### src/rtl/adas_sensor_scheduler_if.sv
// Sensor handshake and fused-distance signals of the ADAS distance scheduler.
// master = scheduler side, slave = sensors / downstream consumer side.
interface adas_sensor_scheduler_if;
  logic       enable_i;
  logic       lidar_req_o;
  logic       lidar_vld_i;
  logic [7:0] lidar_data_i;
  logic       cam_req_o;
  logic       cam_vld_i;
  logic [7:0] cam_data_i;
  logic [7:0] distance_o;
  logic       distance_vld_o;
  logic [1:0] sensor_status_o;
  logic       fault_o;

  modport master (
    input  enable_i,
    input  lidar_vld_i,
    input  lidar_data_i,
    input  cam_vld_i,
    input  cam_data_i,
    output lidar_req_o,
    output cam_req_o,
    output distance_o,
    output distance_vld_o,
    output sensor_status_o,
    output fault_o
  );

  modport slave (
    output enable_i,
    output lidar_vld_i,
    output lidar_data_i,
    output cam_vld_i,
    output cam_data_i,
    input  lidar_req_o,
    input  cam_req_o,
    input  distance_o,
    input  distance_vld_o,
    input  sensor_status_o,
    input  fault_o
  );
endinterface

### src/rtl/adas_sensor_scheduler.sv
// Periodic lidar/camera sampling round with timeout, fused into one 8-bit distance.
// distance_vld_o is the round tick consumed by the downstream distance/brake logic.
//
// state     | meaning
// S_IDLE    | waiting for a period wrap while enabled
// S_COLLECT | reqs outstanding, capturing samples until both done or timeout
// S_FUSE    | one cycle: publish fused distance, status, fault and the tick pulse
module adas_sensor_scheduler #(
  parameter int unsigned TICK_PERIOD = 1000,
  parameter int unsigned TIMEOUT     = 64,
  parameter int unsigned DIFF_LIMIT  = 20
) (
  input logic                     clk,
  input logic                     rst_n,
  adas_sensor_scheduler_if.master bus
);

  localparam int unsigned   PW        = $clog2(TICK_PERIOD);
  localparam int unsigned   TW        = $clog2(TIMEOUT);
  localparam logic [PW-1:0] PCNT_LAST = PW'(TICK_PERIOD - 1);
  localparam logic [TW-1:0] TCNT_LAST = TW'(TIMEOUT - 1);
  localparam logic [7:0]    DIFF_LIM  = 8'(DIFF_LIMIT);

  typedef enum logic [1:0] {
    S_IDLE    = 2'd0,
    S_COLLECT = 2'd1,
    S_FUSE    = 2'd2
  } state_e;

  state_e        state_q;
  logic [PW-1:0] pcnt_q;
  logic [TW-1:0] tcnt_q;
  logic          lidar_req_q;
  logic          cam_req_q;
  logic          lidar_done_q;
  logic          cam_done_q;
  logic [7:0]    lidar_data_q;
  logic [7:0]    cam_data_q;
  logic [7:0]    distance_q;
  logic          distance_vld_q;
  logic [1:0]    status_q;
  logic          fault_q;

  logic          round_start;
  logic          lidar_cap;
  logic          cam_cap;
  logic          lidar_done_d;
  logic          cam_done_d;
  logic          collect_exit;
  logic [7:0]    diff_d;
  logic [8:0]    sum_d;
  logic [7:0]    fused_d;

  // Period counter is free-running only while enabled, so the first round
  // always comes a full period after enable rises.
  always_ff @(posedge clk) begin
    if (!rst_n) begin
      pcnt_q <= '0;
    end else if (!bus.enable_i) begin
      pcnt_q <= '0;
    end else if (pcnt_q == PCNT_LAST) begin
      pcnt_q <= '0;
    end else begin
      pcnt_q <= pcnt_q + PW'(1);
    end
  end

  assign round_start = bus.enable_i && (pcnt_q == PCNT_LAST);

  assign lidar_cap    = (state_q == S_COLLECT) && lidar_req_q && !lidar_done_q && bus.lidar_vld_i;
  assign cam_cap      = (state_q == S_COLLECT) && cam_req_q && !cam_done_q && bus.cam_vld_i;
  assign lidar_done_d = lidar_done_q | lidar_cap;
  assign cam_done_d   = cam_done_q | cam_cap;
  assign collect_exit = (lidar_done_d && cam_done_d) || (tcnt_q == TCNT_LAST);

  // Large disagreement trusts lidar; otherwise average with a 9-bit sum.
  always_comb begin
    diff_d  = (lidar_data_q >= cam_data_q) ? (lidar_data_q - cam_data_q)
                                           : (cam_data_q - lidar_data_q);
    sum_d   = {1'b0, lidar_data_q} + {1'b0, cam_data_q};
    fused_d = distance_q;
    case ({lidar_done_q, cam_done_q})
      2'b11:   fused_d = (diff_d > DIFF_LIM) ? lidar_data_q : 8'(sum_d >> 1);
      2'b10:   fused_d = lidar_data_q;
      2'b01:   fused_d = cam_data_q;
      default: fused_d = distance_q;
    endcase
  end

  always_ff @(posedge clk) begin
    if (!rst_n) begin
      state_q        <= S_IDLE;
      tcnt_q         <= '0;
      lidar_req_q    <= 1'b0;
      cam_req_q      <= 1'b0;
      lidar_done_q   <= 1'b0;
      cam_done_q     <= 1'b0;
      lidar_data_q   <= '0;
      cam_data_q     <= '0;
      distance_q     <= '0;
      distance_vld_q <= 1'b0;
      status_q       <= '0;
      fault_q        <= 1'b0;
    end else begin
      distance_vld_q <= 1'b0;
      case (state_q)
        S_IDLE: begin
          if (round_start) begin
            state_q      <= S_COLLECT;
            lidar_req_q  <= 1'b1;
            cam_req_q    <= 1'b1;
            lidar_done_q <= 1'b0;
            cam_done_q   <= 1'b0;
            tcnt_q       <= '0;
          end
        end
        S_COLLECT: begin
          tcnt_q       <= tcnt_q + TW'(1);
          lidar_done_q <= lidar_done_d;
          cam_done_q   <= cam_done_d;
          if (lidar_cap) begin
            lidar_data_q <= bus.lidar_data_i;
            lidar_req_q  <= 1'b0;
          end
          if (cam_cap) begin
            cam_data_q <= bus.cam_data_i;
            cam_req_q  <= 1'b0;
          end
          if (collect_exit) begin
            state_q     <= S_FUSE;
            lidar_req_q <= 1'b0;
            cam_req_q   <= 1'b0;
          end
        end
        S_FUSE: begin
          distance_q     <= fused_d;
          status_q       <= {lidar_done_q, cam_done_q};
          fault_q        <= !(lidar_done_q || cam_done_q);
          distance_vld_q <= 1'b1;
          state_q        <= S_IDLE;
        end
        default: begin
          state_q <= S_IDLE;
        end
      endcase
    end
  end

  assign bus.lidar_req_o     = lidar_req_q;
  assign bus.cam_req_o       = cam_req_q;
  assign bus.distance_o      = distance_q;
  assign bus.distance_vld_o  = distance_vld_q;
  assign bus.sensor_status_o = status_q;
  assign bus.fault_o         = fault_q;

endmodule
### src/flat_wrapper.sv
// flat-port wrapper written by rule: the top's interface ports become plain ports
module adas_sensor_scheduler_flat 
#(
  parameter int unsigned TICK_PERIOD = 1000,
  parameter int unsigned TIMEOUT     = 64,
  parameter int unsigned DIFF_LIMIT  = 20
)
  (clk, rst_n, bus_enable_i, bus_lidar_vld_i, bus_lidar_data_i, bus_cam_vld_i, bus_cam_data_i, bus_lidar_req_o, bus_cam_req_o, bus_distance_o, bus_distance_vld_o, bus_sensor_status_o, bus_fault_o);
  adas_sensor_scheduler_if bus_i ();
  input logic clk;
  input logic rst_n;
  input wire logic [$bits(bus_i.enable_i)-1:0] bus_enable_i;
  input wire logic [$bits(bus_i.lidar_vld_i)-1:0] bus_lidar_vld_i;
  input wire logic [$bits(bus_i.lidar_data_i)-1:0] bus_lidar_data_i;
  input wire logic [$bits(bus_i.cam_vld_i)-1:0] bus_cam_vld_i;
  input wire logic [$bits(bus_i.cam_data_i)-1:0] bus_cam_data_i;
  output wire logic [$bits(bus_i.lidar_req_o)-1:0] bus_lidar_req_o;
  output wire logic [$bits(bus_i.cam_req_o)-1:0] bus_cam_req_o;
  output wire logic [$bits(bus_i.distance_o)-1:0] bus_distance_o;
  output wire logic [$bits(bus_i.distance_vld_o)-1:0] bus_distance_vld_o;
  output wire logic [$bits(bus_i.sensor_status_o)-1:0] bus_sensor_status_o;
  output wire logic [$bits(bus_i.fault_o)-1:0] bus_fault_o;
  assign bus_i.enable_i = bus_enable_i;
  assign bus_i.lidar_vld_i = bus_lidar_vld_i;
  assign bus_i.lidar_data_i = bus_lidar_data_i;
  assign bus_i.cam_vld_i = bus_cam_vld_i;
  assign bus_i.cam_data_i = bus_cam_data_i;
  assign bus_lidar_req_o = bus_i.lidar_req_o;
  assign bus_cam_req_o = bus_i.cam_req_o;
  assign bus_distance_o = bus_i.distance_o;
  assign bus_distance_vld_o = bus_i.distance_vld_o;
  assign bus_sensor_status_o = bus_i.sensor_status_o;
  assign bus_fault_o = bus_i.fault_o;
  adas_sensor_scheduler #(.TICK_PERIOD(TICK_PERIOD), .TIMEOUT(TIMEOUT), .DIFF_LIMIT(DIFF_LIMIT)) u_core (.clk(clk), .rst_n(rst_n), .bus(bus_i));
endmodule
### config.mk
export PLATFORM = asap7
export DESIGN_NAME = adas_sensor_scheduler_flat
export DESIGN_NICKNAME = d
export VERILOG_FILES = /design/src/rtl/adas_sensor_scheduler_if.sv /design/src/rtl/adas_sensor_scheduler.sv /design/src/flat_wrapper.sv
export SDC_FILE = /design/constraint.sdc
export NUM_CORES = 1
export LEC_CHECK = 0
export BUFFER_PORTS_ARGS = -buffer_cell BUFx3_ASAP7_75t_R
export CELL_PAD_IN_SITES_DETAIL_PLACEMENT = 0
export CELL_PAD_IN_SITES_GLOBAL_PLACEMENT = 1
export CORE_MARGIN = 1.5
export CORE_UTILIZATION = 48
export CORNER = WC
export CTS_CLUSTER_SIZE = 16
export DETAILED_ROUTE_END_ITERATION = 7
export HOLD_SLACK_MARGIN = 10.0
export PLACE_DENSITY_LB_ADDON = 0.1
export SYNTH_ARGS = -nofsm -noshare
export SYNTH_HDL_FRONTEND = slang
export SYNTH_SLANG_ARGS = --single-unit
### constraint.sdc
# times in ps, capacitances in fF
create_clock -name clk -period 676 [get_ports clk]
set_input_delay 33.8 -clock clk [delete_from_list [all_inputs] [get_ports clk]]
set_output_delay 33.8 -clock clk [all_outputs]
set_load 2 [all_outputs]
==> impl_metrics.py, run 1 <==
metrics = {
    "cells_and_area": {
        "drive_above_1_share": 0.4752,
        "final_nets": 488,
        "num_antenna_cells": 0,
        "syn2layout_area_growth_pct": 9.731,
        "fill_cells": 594,
        "fin_cells": 539,
        "fin_util": 0.5412,
    },
    "power_and_ir_drop": {
        "p_total_w": 0.0001226,
        "pwr-share-comb": 0.048,
        "p_switching_w": 0.00002525,
        "power_frac_seq": 0.562,
        "p_sw_frac": 0.2059,
        "vdd_drop_max_v": 0.001264,
        "leakage_nw": 861.8,
        "internal-power_w": 0.00009652,
        "p_per_area_nw_per_um2": 2119,
        "clock_power_share": 0.390,
    },
    "place": {
        "dp.cells": 508,
        "gp_congestion": 0.5542,
        "hpwl_um": 770.6,
        "port_buffers": 34,
    },
    "timing": {
        "min_period_ps": 645.6,
        "fin_skew_ps": 8.874,
        "setup_viol": 0,
        "hold_viol": 0,
        "worstMarginPinSlew_ps": 140.4,
        "slew_headroom": 0.5612,
        "hold_slack_ps": 26.31,
        "clock.fmax_ghz": 1.549,
        "rsz0062_at_grt": "no",
        "report.final.slew_viol_count": 0,
        "fin_setup_tns_ps": 0,
        "fin_crit_sh": 0.9550,
    },
    "worst_setup_path": {
        "crit_path_start_kind": "flop",
        "path_class": "reg -> reg",
        "worst_ep_arrival_time_ps": 717,
        "cp-end-kind": "flop",
        "cp.required_ps": 748,
        "crit_fanout": 12,
        "rr_worst_depth": 10,
    },
    "clocking": {
        "ctsHtreeMaxLevel": 2,
        "cts-buffers-inserted": 5,
        "clk_latency_ps": 93,
        "root_buffer": "BUFx2",
        "path_clk_slew_ps": 73,
        "tritoncts": "built",
        "clock_sinks": 50,
        "cts_setup_buffers": 0,
        "cts_buffer_depth": 2,
        "cts_resized": 0,
    },
    "die": {
        "num_rows": 38,
        "die_h_um": 13.48,
        "initial_core_util": 0.4932,
        "dieArea_um2": 181.7,
        "die_w_um": 13.48,
        "core_um2": 106.9,
        "ioPinCount": 35,
    },
    "global_routing": {
        "grt_pass1_vias": 3426,
        "grt_start_max_net_pins": 41,
        "gr-max-usage-layer": "M2",
        "use_m2": 0.1676,
        "grt_util_m4": 0.02427,
        "grt_use_m3": 0.1328,
        "grt_use_total": 0.06937,
        "gr-total-overflow": 0,
        "grt_first_pass_wirelength_um": 1622,
    },
    "logic_synthesis": {
        "synthArstFlopShare": 0,
        "synth.distinct_cells": 39,
        "synth_nets": 456,
        "synth_cells": 430,
        "syn_area_per_cell_um2": 0.1226,
        "ys_seq_elements": 50,
        "ys_seq_area_frac": 0.2765,
        "ys.flop_type": "DFFHQNx1",
        "syn_area_um2": 52.74,
        "yosysWarnings": 1,
    },
    "hold_path": {
        "worstHoldPathCells": 4,
        "hold_class": "in -> reg",
    },
    "route": {
        "m3_length_um": 480,
        "wl_m4_um": 73,
        "wl_per_cell_um": 1.902,
        "drt_wl_total_um": 1025,
        "wl_m2_um": 453,
        "remaining_drc_errors": 0,
        "vias": 3806,
        "detail-route-antenna-nets": 0,
        "drt-initial-drc-count": 108,
        "viasPerCell": 7.061,
        "drtPass1Iterations": 4,
    },
    "outcome": {
        "status": "complete, no violations",
    },
    "flow_run": {
        "drv_cap": 0,
    },
}
==> registers in the layout, summed over array words and instances (netlist names) <==
register / cells
u_core.bus.cam_req_o: 1
u_core.bus.distance_o: 8
u_core.bus.distance_vld_o: 1
u_core.bus.fault_o: 1
u_core.bus.lidar_req_o: 1
u_core.bus.sensor_status_o: 2
u_core.cam_data_q: 8
u_core.cam_done_q: 1
u_core.lidar_data_q: 8
u_core.lidar_done_q: 1
u_core.pcnt_q: 10
u_core.state_q: 2
u_core.tcnt_q: 6
==> synthesized netlist by cell type, types with 3 or more instances <==
library cell   n  area share
AND2x2        18       0.030
AND3x1        26       0.043
AND4x1         3      0.0058
AO21x1        24       0.040
AO221x1       10       0.028
AOI211x1       4       0.013
BUFx2         35       0.048
BUFx6f         7       0.019
DFFHQNx1      50        0.28
FAx1           5       0.019
INVx1         47       0.039
INVx2          5      0.0055
MAJx2          5       0.012
NAND2x1       30       0.050
NOR2x1         8       0.013
NOR3x1         4       0.012
OA211x2       31       0.069
OA21x2        28       0.054
OA31x2        10       0.041
OAI21x1        6       0.013
OR2x2         26       0.043
OR3x1          8       0.013
OR4x1          7       0.014
XNOR2x2        8       0.024
XOR2x2         4       0.012
==> layout make-up <==
type | count | area, µm² | area share
multi-input cells | 282 | 31.90 | 0.5513
flip-flops and latches | 50 | 14.58 | 0.2520
repair buffers | 69 | 5.540 | 0.09574
inverters | 54 | 2.508 | 0.04334
well taps | 76 | 2.216 | 0.03830
clock buffers | 8 | 1.123 | 0.01940
==> final timing paths <==
| path | from | slack [ps] | endpoint |
|---|---|---|---|
| setup / recovery | u_core.lidar_data_q[4] | 30 | u_core.bus.distance_o[6] |
| hold / removal | bus_enable_i | 26 | u_core.pcnt_q[5] |
| setup reg to reg | u_core.lidar_data_q[4] | 30 | u_core.bus.distance_o[6] |
| hold reg to reg | u_core.bus.fault_o | 88 | u_core.bus.fault_o |
==> stage by stage <==
step	worst slack, ps	cell area (µm²)
6_report	30.39	57.87
5_1_grt	11.32	57.87
4_1_cts	32.85	57.65
3_5_place_dp	42.25	55.07
3_3_place_gp	48.71	55.07
2_1_floorplan	58.75	52.74
==> timing repair <==
item,CTS,global route
hold endpoints to repair,27,3
endpoints found under the setup margin,0,0
hold buffers,20,3
==> cells in the final DEF, fill, tap and decap left out, types with 10 or more instances in the layout <==
cell,count
OA21x2,28
DFFHQNx1,50
AO21x1,24
OA211x2,31
OA31x2,10
AND2x2,18
BUFx2,39
AO221x1,10
BUFx3,35
OR2x2,26
AND3x1,26
NAND2x1,30
INVx1,47
==> routing by layer <==
layer | up-vias | share of wire
M1 | 1516 | -
M2 | 2096 | 0.44
M3 | 172 | 0.47
M4 | 22 | 0.071
M5 | 0 | 0.018
M6 | 0 | 0
M7 | - | 0
==> cell families (layout without fill, tap and decap cells) <==
group | count (synthesis) | count (layout) | synth area share
and+or+nand+nor | 136 | 136 | 0.2447
AOI/OAI and AO/OA | 124 | 124 | 0.2920
buffers and inverters | 98 | 131 | 0.1186
DFF | 50 | 50 | 0.2765
xor gates and xnor gates | 12 | 12 | 0.03649
adders and majority gates | 10 | 10 | 0.03179
==> critical path, stage by stage (launching register included) <==
cell      delay, ps
DFFHQNx1        108
INVx2            31
OA211x2          70
AO221x1          51
AND2x2           57
OA211x2          76
OA21x2           39
OR4x1            56
BUFx3            50
NOR3x2           35
AO221x1          47
==> power groups by stage <==
stage	combinational [W]	sequential (W)	clock, W
after floorplan	0.00000215	0.0000718	0
after global placement	0.00000426	0.0000718	0
after detailed placement	0.00000430	0.0000718	0
after CTS	0.00000576	0.0000689	0.0000482
after global routing	0.00000626	0.0000690	0.0000509
final	0.00000592	0.0000689	0.0000478
No activity file was read; power rests on OpenSTA's default activity.
==> run 2, diff against run 1 <==
==> constraint.sdc (replaced) <==
# times in ps, capacitances in fF
create_clock -name clk -period 680 [get_ports clk]
set_input_delay 34 -clock clk [delete_from_list [all_inputs] [get_ports clk]]
set_output_delay 34 -clock clk [all_outputs]
set_load 2 [all_outputs]
==> impl_metrics.py, run 2 (synthesized netlist as in run 1, its figures left out) <==
metrics = {
    "route": {
        "wl_m4_um": 61,
        "drt-initial-drc-count": 67,
        "drt_wl_total_um": 998,
        "vias": 3667,
        "remaining_drc_errors": 0,
        "wl_per_cell_um": 1.887,
        "m3_length_um": 465,
        "wl_m2_um": 452,
        "viasPerCell": 6.932,
        "detail-route-antenna-nets": 0,
        "drtPass1Iterations": 4,
    },
    "worst_setup_path": {
        "rr_worst_depth": 10,
        "cpPeakStageDelay_ps": 117,
        "rrSetupSlack_ps": 22,
        "crit_chain": "INVx4, OA211x2, AO221x1, AND2x2, OA211x2, OA21x2, OR4x1, BUFx3, NOR3x2, AO221x1",
        "reg2reg_to": "u_core.bus.distance_o[6]",
        "reg2reg_from": "u_core.lidar_data_q[5]",
        "crit_path_start_kind": "flop",
        "crit_fanout": 12,
        "cp-end-kind": "flop",
        "crit_buf_inv": 2,
        "path_class": "reg -> reg",
        "crit_path_top_delay_cell": "DFFHQNx1",
        "worst_ep_arrival_time_ps": 723,
        "path_delay_family": "compound AO/OA/AOI/OAI gates",
        "cp.required_ps": 746,
    },
    "die": {
        "ioPinCount": 35,
        "initial_core_util": 0.4932,
        "die_w_um": 13.48,
        "num_rows": 38,
        "dieArea_um2": 181.7,
        "die_h_um": 13.48,
        "core_um2": 106.9,
    },
    "place": {
        "port_buffers": 34,
        "gp_congestion": 0.5512,
        "hpwl_um": 773.8,
    },
    "hold_path": {
        "worstHoldPathCells": 2,
        "hold_start": "rst_n",
        "hold_end": "u_core.state_q[1]",
        "hold_class": "in -> reg",
    },
    "timing": {
        "hold_viol": 0,
        "worstMarginPinSlew_ps": 142.0,
        "fin_crit_sh": 0.9670,
        "fin_setup_tns_ps": 0,
        "slew_headroom": 0.5562,
        "min_period_ps": 657.6,
        "clock.fmax_ghz": 1.521,
        "fin_skew_ps": 10.09,
        "report.final.slew_viol_count": 0,
        "rsz0062_at_grt": "no",
        "setup_viol": 0,
    },
    "clocking": {
        "cts_buffer_depth": 2,
        "cts_resized": 0,
        "cts_hold_buf": 9,
        "cts-buffers-inserted": 5,
        "path_clk_slew_ps": 74,
        "clock_sinks": 50,
        "ctsHtreeMaxLevel": 2,
        "clk_latency_ps": 88,
        "tritoncts": "built",
        "cts_setup_buffers": 0,
        "root_buffer": "BUFx2",
    },
    "power_and_ir_drop": {
        "vdd_drop_max_v": 0.0009918,
        "leakage_nw": 840.1,
        "p_per_area_nw_per_um2": 1836,
        "p_total_w": 0.0001040,
    },
    "cells_and_area": {
        "drive_above_1_share": 0.4636,
        "layout_commonest_cell": "DFFHQNx1",
        "num_antenna_cells": 0,
        "largest_reg_flops": 10,
        "layout_common_cells": "DFFHQNx1 (50), INVx1 (47), BUFx3 (35), OA211x2 (31)",
        "syn2layout_area_growth_pct": 7.381,
        "largest_register": "u_core.pcnt_q",
        "final_nets": 479,
        "fin_util": 0.5296,
    },
    "global_routing": {
        "grt_pass1_vias": 3479,
        "grt_first_pass_wirelength_um": 1617,
        "gr-total-overflow": 0,
        "grt_start_max_net_pins": 41,
        "grt_use_total": 0.06728,
    },
    "outcome": {
        "status": "complete, no violations",
    },
    "flow_run": {
        "drv_cap": 0,
    },
}
[run 2: cell types whose count changed in the layout (fill, tap and decap cells not counted)]
| cell | delta |
|---|---|
| INVx3 | +1 |
| BUFx4f | -1 |
| BUFx2 | -9 |
| BUFx24 | -1 |
| BUFx10 | -1 |
| INVx5 | +1 |
[run 2: area by class of cell]
type | count | area (µm²)
Multi-Input combinational cell | 282 | 31.90
Inverter | 54 | 2.508
Clock buffer | 5 | 0.3645
Tap cell | 76 | 2.216
Clock inverter | 2 | 0.1750
Fill cell | 602 | 50.30
Timing Repair Buffer | 60 | 4.884
Sequential cell | 50 | 14.58
[run 2: power by group]
group,internal [W],switching (W)
Clock,0.00000740,0.0000228
Combinational,0.00000279,0.00000173
Sequential,0.0000683,0.000000154
Total,0.0000784,0.0000247
[run 2: worst reg2reg max path: cells and delay by family (launching register included)]
kind                   cells  stage delay, ps
AO/OA/AOI/OAI              5             281
buffers and inverters      2              84
flip-flops                 1             117
AND/OR/NAND/NOR            3             154
[run 2: worst max-delay path by stage]
stage	startpoint	end	slack, ps	cells after the start
2_1_floorplan	u_core.cam_data_q[0]	u_core.bus.distance_o[6]	63	13
3_3_place_gp	u_core.lidar_data_q[5]	u_core.bus.distance_o[6]	54	10
3_5_place_dp	u_core.lidar_data_q[5]	u_core.bus.distance_o[6]	44	10
4_1_cts	u_core.lidar_data_q[5]	u_core.bus.distance_o[6]	28	10
5_1_grt	u_core.lidar_data_q[5]	u_core.bus.distance_o[6]	7	10
6_report	u_core.lidar_data_q[5]	u_core.bus.distance_o[6]	22	10
[run 2: metal layers]
| metal | track usage | vias to the layer above | share of wire |
|---|---|---|---|
| M3 | 0.1342 | 156 | 0.47 |
| M7 | 0 | - | 0 |
| M1 | - | 1498 | - |
| M2 | 0.1630 | 1989 | 0.45 |
| M5 | 0.01280 | 0 | 0.018 |
| M6 | 0 | 0 | 0 |
| M4 | 0.01618 | 24 | 0.061 |
[run 2: through the flow]
step | setup slack, ps | hold slack (ps) | area, µm² | std cells
detailed placement | 43.57 | 65.38 | 55.07 | 508
global placement | 54.42 | 65.09 | 55.07 | 508
CTS | 28.32 | 10.44 | 56.26 | 524
floorplan | 62.75 | 37.29 | 52.74 | 430
finish | 22.43 | 12.79 | 56.63 | 529
global route | 6.818 | 10.70 | 56.63 | 529
==> run 3, diff against run 2 <==
--- a/config.mk
+++ b/config.mk
@@ -9,12 +9,12 @@
 export CELL_PAD_IN_SITES_DETAIL_PLACEMENT = 0
 export CELL_PAD_IN_SITES_GLOBAL_PLACEMENT = 1
 export CORE_MARGIN = 1.5
-export CORE_UTILIZATION = 48
+export CORE_UTILIZATION = 43
 export CORNER = WC
 export CTS_CLUSTER_SIZE = 16
 export DETAILED_ROUTE_END_ITERATION = 7
 export HOLD_SLACK_MARGIN = 10.0
-export PLACE_DENSITY_LB_ADDON = 0.1
+export PLACE_DENSITY = 0.78
 export SYNTH_ARGS = -nofsm -noshare
 export SYNTH_HDL_FRONTEND = slang
 export SYNTH_SLANG_ARGS = --single-unit
==> constraint.sdc (replaced) <==
# times in ps, capacitances in fF
create_clock -name clk -period 590 [get_ports clk]
set_input_delay 29.5 -clock clk [delete_from_list [all_inputs] [get_ports clk]]
set_output_delay 29.5 -clock clk [all_outputs]
set_load 2 [all_outputs]
==> impl_metrics.py, run 3 (synthesized netlist as in run 1, its figures left out) <==
metrics = {
    "worst_setup_path": {
        "worst_ep_arrival_time_ps": 651,
        "rrSetupSlack_ps": 5,
        "crit_path_frequent_cell": "NOR3x2",
        "crit_fanout": 6,
        "cpPeakStageDelay_ps": 98,
        "crit_buf_inv": 3,
        "crit_chain": "BUFx2, XNOR2x2, AND4x1, INVx2, NOR3x2, OR3x1, OA211x2, OR4x1, BUFx6f, NOR3x2, AO221x1",
        "cp-end-kind": "flop",
        "crit_path_start_kind": "flop",
        "path_class": "reg -> reg",
        "path_delay_family": "simple AND/OR/NAND/NOR gates",
        "crit_path_top_delay_cell": "DFFHQNx1",
        "cp.required_ps": 656,
    },
    "cells_and_area": {
        "layout_common_cells": "BUFx2 (54), DFFHQNx1 (49), INVx1 (45), BUFx3 (40), OA211x2 (31)",
        "syn2layout_area_growth_pct": 15.40,
        "drive_above_1_share": 0.5152,
        "layout_commonest_cell": "BUFx2",
        "fin_util": 0.5115,
        "largest_reg_flops": 10,
        "fill_cells": 612,
        "largest_register": "u_core.pcnt_q",
        "num_antenna_cells": 0,
        "final_nets": 518,
    },
    "die": {
        "initial_core_util": 0.4433,
        "ioPinCount": 35,
        "num_rows": 40,
        "dieArea_um2": 198.1,
        "die_h_um": 14.07,
        "die_w_um": 14.07,
        "core_um2": 119.0,
    },
    "timing": {
        "report.final.slew_viol_count": 0,
        "hold_viol": 0,
        "fin_skew_ps": 7.575,
        "worstMarginPinSlew_ps": 131.4,
        "clock.fmax_ghz": 1.711,
        "rsz0062_at_grt": "yes",
        "slew_headroom": 0.5893,
        "fin_setup_tns_ps": 0,
        "fin_crit_sh": 0.9909,
        "min_period_ps": 584.6,
        "hold_slack_ps": 12.56,
        "setup_viol": 0,
    },
    "clocking": {
        "clock_sinks": 50,
        "path_clk_slew_ps": 45,
        "tritoncts": "built",
        "root_buffer": "BUFx4",
        "cts_buffer_depth": 2,
        "ctsHtreeMaxLevel": 2,
        "cts-buffers-inserted": 5,
        "clk_latency_ps": 89,
    },
    "global_routing": {
        "grt_first_pass_wirelength_um": 1704,
        "grt_pass1_vias": 3559,
        "gr-total-overflow": 0,
        "grt_start_max_net_pins": 41,
        "grt_use_total": 0.06599,
    },
    "outcome": {
        "status": "complete, no violations",
    },
    "route": {
        "remaining_drc_errors": 0,
        "viasPerCell": 6.883,
        "detail-route-antenna-nets": 0,
        "drt_wl_total_um": 1079,
        "drtPass1Iterations": 4,
        "vias": 3944,
        "drt-initial-drc-count": 131,
        "wl_per_cell_um": 1.883,
    },
    "power_and_ir_drop": {
        "p_per_area_nw_per_um2": 2263,
        "p_total_w": 0.0001377,
        "power_frac_seq": 0.572,
        "pwr-share-comb": 0.041,
        "p_switching_w": 0.00002817,
        "internal-power_w": 0.0001086,
        "vdd_drop_max_v": 0.002406,
        "clock_power_share": 0.387,
        "leakage_nw": 966.0,
        "p_sw_frac": 0.2045,
    },
    "hold_path": {
        "hold_class": "in -> reg",
    },
    "place": {
        "port_buffers": 34,
        "hpwl_um": 831.5,
        "gp_congestion": 0.5679,
    },
    "flow_run": {
        "drv_cap": 0,
    },
}
run 3: power by group through the flow:
stage / registers [W] / clock network [W] / logic (W)
2_1_floorplan: 0.0000823 / 0 / 0.00000237
3_3_place_gp: 0.0000823 / 0 / 0.00000487
3_5_place_dp: 0.0000823 / 0 / 0.00000487
4_1_cts: 0.0000788 / 0.0000542 / 0.00000544
5_1_grt: 0.0000788 / 0.0000567 / 0.00000595
6_report: 0.0000788 / 0.0000533 / 0.00000566
run 3: area by class of cell:
type	count	area (µm²)	area share
clock buffer	7	1.021	0.01677
clock inverter	1	0.07290	0.001198
inverter	54	2.537	0.04169
multi-input combinational	283	32.21	0.5292
sequential	50	14.59	0.2398
tap	80	2.333	0.03833
timing repair buffer	98	8.092	0.1330
run 3: final timing paths:
check	start	to	cells past startpoint
worst max register to register	u_core.cam_data_q[4]	u_core.bus.distance_o[0]	11
worst max-delay path	u_core.cam_data_q[4]	u_core.bus.distance_o[0]	11
worst min register to register	u_core.bus.fault_o	u_core.bus.fault_o	1
worst min-delay path	rst_n	u_core.state_q[1]	2
run 3: per-stage QoR:
stage	instance area, µm²	setup WS, ps	cells
6_report	60.86	5.379	573
5_1_grt	60.86	-9.625	573
3_5_place_dp	57.63	5.100	541
4_1_cts	59.54	0.6526	559
3_3_place_gp	57.63	8.373	541
2_1_floorplan	52.78	-17.10	430
run 3: per-layer routing:
layer  share of wire  track usage  wire length [µm]
M3              0.45       0.1231               489
M6                 0            0                 0
M2              0.45       0.1640               483
M7                 0            0                 0
M4             0.082      0.02425                88
M5             0.016      0.01091                17
run 3: what timing repair did:
action	4_1_cts	5_1_grt
resized for setup	2	3
cloned	1	1
endpoints found under the setup margin	1	8
hold buffers	6	3
setup buffers	3	10
endpoints found under the hold margin	5	3
pin swaps	8	16
run 3: worst register-to-register path, stage delays in order (launching register included):
cell	delay, ps
DFFHQNx1	98
BUFx2	42
XNOR2x2	57
AND4x1	31
INVx2	17
NOR3x2	32
OR3x1	49
OA211x2	54
OR4x1	67
BUFx6f	40
NOR3x2	31
AO221x1	45
